$ cat src/rtl/uart_receiver_if.sv
// Serial-receive bundle: the RX line in, recovered byte, strobes and status out.
interface uart_receiver_if;
    logic       rx;
    logic [7:0] data;
    logic       valid;
    logic       busy;
    logic       frame_err;

    modport slave  (input rx,  output data, output valid, output busy, output frame_err);
    modport master (output rx, input data,  input valid,  input busy,  input frame_err);
endinterface

$ cat src/rtl/uart_receiver.sv
// 8N1 UART receiver: synchronizes the RX line, centres on each bit and recovers bytes
// with a one-cycle valid strobe or a one-cycle framing-error strobe.
module uart_receiver #(
    parameter int CLKS_PER_BIT = 1250,
    parameter int CNT_W        = 11
) (
    input  logic            i_clk,
    input  logic            i_rst,
    uart_receiver_if.slave  rx_if
);

    typedef enum logic [2:0] {
        IDLE  = 3'd0,
        START = 3'd1,
        DATA  = 3'd2,
        STOP  = 3'd3,
        WAIT  = 3'd4
    } state_t;

    localparam logic [CNT_W-1:0] HALF_LAST = CNT_W'(CLKS_PER_BIT / 2 - 1);
    localparam logic [CNT_W-1:0] FULL_LAST = CNT_W'(CLKS_PER_BIT - 1);

    state_t           state;
    logic [CNT_W-1:0] cnt;
    logic [2:0]       bit_idx;
    logic [7:0]       shift;
    logic             rx_p0;
    logic             rx_p1;

    assign rx_if.busy = (state != IDLE);

    always_ff @(posedge i_clk) begin
        if (!i_rst) begin
            rx_p0           <= 1'b1;
            rx_p1           <= 1'b1;
            state           <= IDLE;
            cnt             <= '0;
            bit_idx         <= '0;
            shift           <= '0;
            rx_if.data      <= '0;
            rx_if.valid     <= 1'b0;
            rx_if.frame_err <= 1'b0;
        end else begin
            // stage p0/p1: two-flop synchronizer; only rx_p1 drives decisions
            rx_p0           <= rx_if.rx;
            rx_p1           <= rx_p0;
            rx_if.valid     <= 1'b0;
            rx_if.frame_err <= 1'b0;

            case (state)
                IDLE: begin
                    if (!rx_p1) begin
                        state <= START;
                        cnt   <= '0;
                    end
                end
                START: begin
                    // Re-check at mid start bit so short low glitches are rejected
                    if (cnt == HALF_LAST) begin
                        if (rx_p1) begin
                            state <= IDLE;
                        end else begin
                            state   <= DATA;
                            cnt     <= '0;
                            bit_idx <= '0;
                        end
                    end else begin
                        cnt <= cnt + CNT_W'(1);
                    end
                end
                DATA: begin
                    if (cnt == FULL_LAST) begin
                        shift[bit_idx] <= rx_p1;
                        cnt            <= '0;
                        bit_idx        <= bit_idx + 3'd1;
                        if (bit_idx == 3'd7) state <= STOP;
                    end else begin
                        cnt <= cnt + CNT_W'(1);
                    end
                end
                STOP: begin
                    // Leaving at mid stop bit leaves half a bit to catch a back-to-back start
                    if (cnt == FULL_LAST) begin
                        cnt <= '0;
                        if (rx_p1) begin
                            rx_if.data  <= shift;
                            rx_if.valid <= 1'b1;
                            state       <= IDLE;
                        end else begin
                            rx_if.frame_err <= 1'b1;
                            state           <= WAIT;
                        end
                    end else begin
                        cnt <= cnt + CNT_W'(1);
                    end
                end
                WAIT: begin
                    if (rx_p1) state <= IDLE;
                end
                default: state <= IDLE;
            endcase
        end
    end

endmodule

$ cat src/flat_wrapper.sv
// flat-port wrapper written by rule: the top's interface ports become plain ports
module uart_receiver_flat 
#(
    parameter int CLKS_PER_BIT = 1250,
    parameter int CNT_W        = 11
)
  (i_clk, i_rst, rx_if_rx, rx_if_data, rx_if_valid, rx_if_busy, rx_if_frame_err);
  uart_receiver_if rx_if_i ();
  input  logic i_clk;
  input  logic i_rst;
  input wire logic [$bits(rx_if_i.rx)-1:0] rx_if_rx;
  output wire logic [$bits(rx_if_i.data)-1:0] rx_if_data;
  output wire logic [$bits(rx_if_i.valid)-1:0] rx_if_valid;
  output wire logic [$bits(rx_if_i.busy)-1:0] rx_if_busy;
  output wire logic [$bits(rx_if_i.frame_err)-1:0] rx_if_frame_err;
  assign rx_if_i.rx = rx_if_rx;
  assign rx_if_data = rx_if_i.data;
  assign rx_if_valid = rx_if_i.valid;
  assign rx_if_busy = rx_if_i.busy;
  assign rx_if_frame_err = rx_if_i.frame_err;
  uart_receiver #(.CLKS_PER_BIT(CLKS_PER_BIT), .CNT_W(CNT_W)) u_core (.i_clk(i_clk), .i_rst(i_rst), .rx_if(rx_if_i));
endmodule
$ cat config.mk
export PLATFORM = asap7
export DESIGN_NAME = uart_receiver_flat
export DESIGN_NICKNAME = d
export VERILOG_FILES = /design/src/rtl/uart_receiver_if.sv /design/src/rtl/uart_receiver.sv /design/src/flat_wrapper.sv
export SDC_FILE = /design/constraint.sdc
export NUM_CORES = 1
export LEC_CHECK = 0
export ABC_AREA = 0
export BUFFER_PORTS_ARGS = -buffer_cell BUFx2_ASAP7_75t_R
export CELL_PAD_IN_SITES_DETAIL_PLACEMENT = 0
export CELL_PAD_IN_SITES_GLOBAL_PLACEMENT = 1
export CORE_ASPECT_RATIO = 2
export CORE_MARGIN = 1.5
export CORE_UTILIZATION = 52
export CORNER = BC
export CTS_CLUSTER_SIZE = 16
export DETAILED_ROUTE_END_ITERATION = 6
export PLACE_DENSITY_LB_ADDON = 0.12
export SYNTH_ARGS = -nofsm -noshare
export SYNTH_HDL_FRONTEND = slang
export SYNTH_SLANG_ARGS = --single-unit
$ cat constraint.sdc
# times in ps, capacitances in fF
create_clock -name i_clk -period 380 [get_ports i_clk]
set_input_delay 19 -clock i_clk [delete_from_list [all_inputs] [get_ports i_clk]]
set_output_delay 19 -clock i_clk [all_outputs]
set_load 3 [all_outputs]
; Word-level counts from Yosys, hierarchy flattened
; Cells that the tools add are included.
[totals]
ff_bits = 37
input_bits = 3
out_inout_bits = 11
wordCells = 60
[op_classes]
addsub = 2
n_lt_le_gt_ge = 2
eq_ne = 14
mux = 22
reduce_logical = 11
[op_table]
columns = cell, count
row1 = 2-to-1 mux 11 bit, 3
row2 = case mux 11 bit (3 select lines), 1
row3 = 2-to-1 mux 3 bit, 10
row4 = case mux 3 bit (5 select lines), 1
row5 = adder 11 x 1 -> 11 bit (second input constant), 1
row6 = == test 11 x 10 -> 1 bit (second input constant), 1
row7 = == test 11 bit (second input constant), 1
row8 = != test 2 x 1 -> 1 bit (second input constant), 5
row9 = bitwise mux 8 bit, 1
row10 = == test 3 x 2 -> 1 bit (second input constant), 2
row11 = == test 3 bit (second input constant), 2
row12 = case mux 3 bit (2 select lines), 1
row13 = AND reduction 3 bit, 2
row14 = AND reduction 6 bit, 1
row15 = nonzero test 3 bit, 2
row16 = < comparator 3 x 4 -> 1 bit (second input constant), 1
row17 = != test 2 bit (second input constant), 2
row18 = AND reduction 4 bit, 1
row19 = adder 3 x 1 -> 3 bit (second input constant), 1
row20 = demux 1 bit (select 3 bit), 1
row21 = == test 3 x 1 -> 1 bit (second input constant), 1
row22 = >= comparator 3 x 1 -> 1 bit (second input constant), 1
row23 = zero test 3 bit, 1
row24 = 2-to-1 mux 1 bit, 3
row25 = other kinds (5), 5

; Logic depth before layout (Yosys ltp)
; Gate-level depths: netlist of run 1.
[depth]
ltp_word = 5
ltp_mapped = 9
ltp_nobuf = 5

; Worst setup path after synthesis of run 1
; No wires, ideal clock.
[synth_path]
path_kind = reg2reg
startpoint = register u_core.cnt[5]
endpoint = register u_core.rx_if.data[7] (netlist name)
setup_time_ps = 15.2
arrival_time_ps = 210.4
required_time_ps = 364.8
path_slack_ps = 154.4
path_stages_with_launch = 10
path_buffers = 4
period_less_slack_ps = 225.6
cell_sequence = DFFHQNx1 -> BUFx6f -> OR2x2 -> OR5x1 -> BUFx3 -> OR5x1 -> BUFx6f -> BUFx12f -> NAND2x1 -> OA211x2
[synth_via]
elab_chain_len = 2
[synth_lines]
columns = element, line
row1 = from (decl), uart_receiver.sv:24  ; logic [CNT_W-1:0] cnt;
row2 = from (signal assigned), uart_receiver.sv:68  ; cnt <= cnt + CNT_W'(1);
row3 = from (signal assigned), uart_receiver.sv:78  ; cnt <= cnt + CNT_W'(1);
row4 = from (signal assigned), uart_receiver.sv:94  ; cnt <= cnt + CNT_W'(1);
row5 = == test 11 bit, uart_receiver.sv:83  ; if (cnt == FULL_LAST) begin
row6 = AND reduction 3 bit (no source line), -
; No other way between the ends.
; A chain may end at the register's enable or synchronous reset.

; Worst setup path in the final report of run 1
[layout_path]
startpoint = register u_core.cnt[5]
endpoint = register u_core.rx_if.data[7] (netlist name)
[layout_via]
elab_chain_len = 2
[layout_lines]
columns = element, line
row1 = == test 11 bit, uart_receiver.sv:83
row2 = AND reduction 3 bit (no source line), -
; No other way between the ends.

==> flow_summary.ini, run 1 <==
[cts]
cts.path.max_buffers = 2
clkSlewWorstSetupHoldPaths_ps = 26
htreeDepth = 2
cts_buffers = 5
cts.sinks = 37
post-cts-setup-buffers = 0
root_buffer = BUFx2
cts_tree = done
clk_latency_ps = 40

[critical_path]
critical_path_class = reg -> reg
cp-end-kind = flop
critPathLaunchType = flop
required_ps = 411
crit_arrival_ps = 291
path_max_fanout = 17

[route]
first_pass_iters = 3
wl_per_cell_um = 1.86
wl_um = 622
vias = 2227
routed.top_layer = M5
route.m3.wl_um = 392
drc_errors = 0
wl_m2_um = 188
routed-wl-m4_um = 27
drt-initial-drc-count = 58
ant_nets = 0
via_per_inst = 6.65

[timing]
finalSetupViolCount = 0
final.min_clock_period_ps = 260
finalCritPeriodShare = 0.684
tightest_slew_ps = 127
max_freq_ghz = 3.85
rsz0062_at_grt = false
hold_violations = 0
maxSlewHeadroom = 0.603
finalMaxSlewViolations = 0
tns_ps = 0
skew_ps = 3.54

[place]
dp.cells = 325
portBuffers = 13
gp_congestion = 0.542
dp_hpwl_um = 467

[yosys]
synthCells = 251
synth_seq_cells = 37
async_flop_share = 0
syn_nets = 254
synth_warnings = 1
synth_cell_types = 30
ys.flop_type = DFFHQNx1
yosysTopAreaCellShare = 0.349
synthTopCellsByCount = DFFHQNx1 (37), INVx1 (37), NAND2x1 (30)
synth_area_um2 = 30.9
ys_seq_area_frac = 0.349
synth.top_cells.by_area = DFFHQNx1 (35%), NAND2x1 (8.5%), OA211x2 (7.9%)
synth.largest_area_cell = DFFHQNx1
syn_area_per_cell_um2 = 0.123

[floorplanning]
io_pins = 14
start_util = 0.544
fp.coreArea_um2 = 56.9
die_x_um = 8.45
die_h_um = 13.9
row_count = 39
die_area_um2 = 118

[finish]
n_fill_cell = 335
drive_gt1_frac = 0.311
nNetsFinal = 259
stdcell_count = 335
antenna_cells = 0
syn_to_final_growth_pct = 8.16

[global_route]
grt_pass1_vias = 2174
grt.overflow.total = 0
grt_max_degree = 39
grt_pass1_wl_um = 996
grt_use_total = 0.0665

[run_status]
status = finished clean

[power]
cellLeakagePower_nw = 20.6
p_per_area_nw_per_um2 = 10200
peakVddDrop_mv = 5.12

[min_path]
hold_class = in -> reg

[job]
cap_violations = 0
==> power by group <==
part           internal (W)  switching, W
logic             0.0000362     0.0000492
registers          0.000154     0.0000113
clock network     0.0000385     0.0000520
total              0.000229      0.000113
==> final cells by class <==
type	count	area, um2	area share
inverters	37	1.62	0.0484
well taps	78	2.27	0.0680
repair buffers	15	1.09	0.0327
flip-flops and latches	37	10.8	0.323
multi-input cells	160	16.9	0.506
clock buffers	6	0.598	0.0179
clock inverters	2	0.146	0.00436
==> cells in the final DEF (no fill, tap or decap), types with 5 or more instances in the layout <==
| master | n |
|---|---|
| INVx1 | 37 |
| DFFHQNx1 | 37 |
| NAND2x1 | 30 |
| OA211x2 | 21 |
| BUFx2 | 20 |
| OA21x2 | 15 |
| AND2x2 | 10 |
| NOR2x1 | 10 |
| AND5x1 | 10 |
| AND3x1 | 9 |
| OR5x1 | 8 |
| OR2x2 | 7 |
| AND4x1 | 6 |
| AO221x1 | 6 |
| OR4x1 | 5 |
==> layer usage <==
| metal | GRT usage | vias up |
|---|---|---|
| M7 | 0 | - |
| M5 | 0.0211 | 0 |
| M4 | 0.0176 | 13 |
| M3 | 0.173 | 75 |
| M1 | - | 902 |
| M2 | 0.101 | 1237 |
| M6 | 0 | 0 |
==> critical path, stage by stage (launching register included) <==
cell,delay (ps)
DFFHQNx1,57
OR2x2,24
OR5x1,49
OR5x1,78
NAND2x1,19
OA211x2,22
==> cells by family after synthesis <==
kind of cell           after synthesis  share of synthesized area
AO/OA/AOI/OAI                       59                      0.235
AND/OR/NAND/NOR                    101                      0.313
buffers and inverters               54                      0.104
flip-flops                          37                      0.349
==> per-stage QoR <==
step           setup WS, ps  area, um2   util  hold slack [ps]  power [W]
6_report                120       33.4  0.588             12.5   0.000342
5_1_grt                 111       33.4  0.588             12.8   0.000352
4_1_cts                 121       33.4  0.587             1.52   0.000343
3_5_place_dp            122       32.6  0.573             31.2   0.000256
3_3_place_gp            125       32.6  0.573             30.5   0.000257
2_1_floorplan           154       30.9      -             23.6   0.000246
==> worst paths after layout <==
path / depth (start not counted) / end / slack (ps) / startpoint
worst min-delay path: 2 / u_core.rx_p1 / 13 / i_rst
worst max-delay path: 5 / u_core.rx_if.data[7] / 120 / u_core.cnt[5]
worst min register to register: 1 / u_core.rx_p1 / 32 / u_core.rx_p0
worst max register to register: 5 / u_core.rx_if.data[7] / 120 / u_core.cnt[5]
==> what timing repair did <==
item / in CTS / in global routing
setup endpoints to repair: 0 / 0
gates resized for setup: 0 / 0
hold buffers: 1 / 1
hold endpoints to repair: 1 / 1
==> flip-flops by register name (all words and copies together) (netlist names) <==
name / cells
u_core.rx_p0: 1
u_core.bit_idx: 3
u_core.state: 3
u_core.shift: 8
u_core.cnt: 11
u_core.rx_if.data: 8
u_core.rx_if.valid: 1
u_core.rx_if.frame_err: 1
u_core.rx_p1: 1
Power figures use the tool's default switching activity.
==> inputs of run 2 (changes only) <==
--- a/config.mk
+++ b/config.mk
@@ -11,7 +11,7 @@
 export CELL_PAD_IN_SITES_GLOBAL_PLACEMENT = 1
 export CORE_ASPECT_RATIO = 2
 export CORE_MARGIN = 1.5
-export CORE_UTILIZATION = 52
+export CORE_UTILIZATION = 43
 export CORNER = BC
 export CTS_CLUSTER_SIZE = 16
 export DETAILED_ROUTE_END_ITERATION = 6
==> constraint.sdc (replaced) <==
# times in ps, capacitances in fF
create_clock -name i_clk -period 239 [get_ports i_clk]
set_input_delay 11.95 -clock i_clk [delete_from_list [all_inputs] [get_ports i_clk]]
set_output_delay 11.95 -clock i_clk [all_outputs]
set_load 3 [all_outputs]
==> flow_summary.ini, run 2 (same netlist as run 1, synthesis figures left out) <==
[run_status]
status = finished clean

[place]
portBuffers = 13
dp_hpwl_um = 511
gp_congestion = 0.532
dp.cells = 343

[critical_path]
worstReg2RegStart = u_core.cnt[4]
required_ps = 272
r2r_cells = 6
crit_chain = NOR2x1 > AND5x1 > AOI211x1 > BUFx3 > OR5x1 > OAI21x1
critPathLaunchType = flop
crit_arrival_ps = 250
path_max_fanout = 13
reg2reg_slack_ps = 22
cp_slowest_stage_delay_ps = 52
worst_path_max_delay_cell = DFFHQNx1
critical_path_class = reg -> reg
cp-end-kind = flop
r2r_end = u_core.state[0]

[route]
drt-initial-drc-count = 74
vias = 2256
via_per_inst = 6.37
drc_errors = 0
wl_um = 658
first_pass_iters = 4
wl_per_cell_um = 1.86
ant_nets = 0

[finish]
final_cell_mix = INVx1 (37), DFFHQNx1 (37), NAND2x1 (30)
regArea_um2 = 10.8
n_fill_cell = 408
nNetsFinal = 270
syn_to_final_growth_pct = 13.2
reg_top3 = u_core.cnt: 11 flops, u_core.rx_if.data: 8 flops, u_core.shift: 8 flops
antenna_cells = 0
largest_reg_flops = 11
multiInputGateArea_um2 = 16.9
regMostFlops = u_core.cnt
stdcell_count = 354
drive_gt1_frac = 0.340

[power]
power_w = 0.000598
peakVddDrop_mv = 5.61
p_per_area_nw_per_um2 = 17100
cellLeakagePower_nw = 22.4

[timing]
final.min_clock_period_ps = 217
maxSlewHeadroom = 0.804
finalSetupViolCount = 0
hold_violations = 0
rsz0062_at_grt = false
skew_ps = 2.83
tns_ps = 0
max_freq_ghz = 4.60
tightest_slew_ps = 62.7
finalCritPeriodShare = 0.910
fin_hold_ws_ps = 2.41
finalMaxSlewViolations = 0

[global_route]
grt_pass1_vias = 2162
grt_max_degree = 22
grt_use_total = 0.0628
grt.overflow.total = 0
grt_pass1_wl_um = 1050

[floorplanning]
start_util = 0.448
die_h_um = 15.0
row_count = 43
die_x_um = 9.00
fp.coreArea_um2 = 69.0
die_area_um2 = 135
io_pins = 14

[job]
cap_violations = 0

[cts]
cts.path.max_buffers = 2
clkSlewWorstSetupHoldPaths_ps = 18
cts_hold_buffers = 3
cts_tree = done
clk_latency_ps = 43
cts_buffers = 5
htreeDepth = 2
cts_resized = 0
root_buffer = BUFx4
post-cts-setup-buffers = 0
cts.sinks = 37

[min_path]
hp-start = i_rst
holdPathStages = 3
hold_class = in -> reg
min_to = u_core.rx_p1
## run 2: layout make-up
cell class,instances,area share
Clock buffer,8,0.0300
Multi-Input combinational cell,160,0.484
Sequential cell,37,0.308
Inverter,37,0.0463
Timing Repair Buffer,26,0.0600
Tap cell,86,0.0717
## run 2: critical path, delay by kind of cell (launching register included)
kind            cells  cell delay (ps)
flops               1               52
simple gates        3               93
compound gates      2               31
buf+inv             1               27
## run 2: stage by stage
step,utilization,cell area [um2],setup slack (ps)
final,0.507,35.0,21.6
after global routing,0.507,35.0,15.5
after CTS,0.507,35.0,26.1
after detailed placement,0.489,33.7,25.6
after global placement,0.489,33.7,28.2
after floorplan,-,30.9,13.4
## run 2: where the power goes
part           switching (W)  internal [W]  total, W
sequential         0.0000157      0.000246  0.000262
combinational      0.0000824     0.0000619  0.000144
clock              0.0000806      0.000112  0.000192
## run 2: worst max-delay path by stage
stage	slack, ps	cells past startpoint	start	end
after floorplan	13	9	u_core.cnt[5]	u_core.rx_if.data[7]
after global placement	28	6	u_core.cnt[5]	u_core.rx_if.data[0]
after detailed placement	26	6	u_core.cnt[4]	u_core.cnt[0]
after CTS	26	6	u_core.cnt[4]	u_core.state[1]
after global routing	15	6	u_core.cnt[4]	u_core.state[0]
final	22	6	u_core.cnt[4]	u_core.state[0]
## run 2: per-layer routing
metal | global-route usage | part of all wire | wire, um | up-vias
M1 | - | - | - | 924
M2 | 0.104 | 0.32 | 209 | 1216
M3 | 0.154 | 0.60 | 397 | 92
M4 | 0.0131 | 0.036 | 24 | 24
M5 | 0.0277 | 0.040 | 26 | 0
M6 | 0 | 0 | 0 | 0
M7 | 0 | 0 | 0 | -
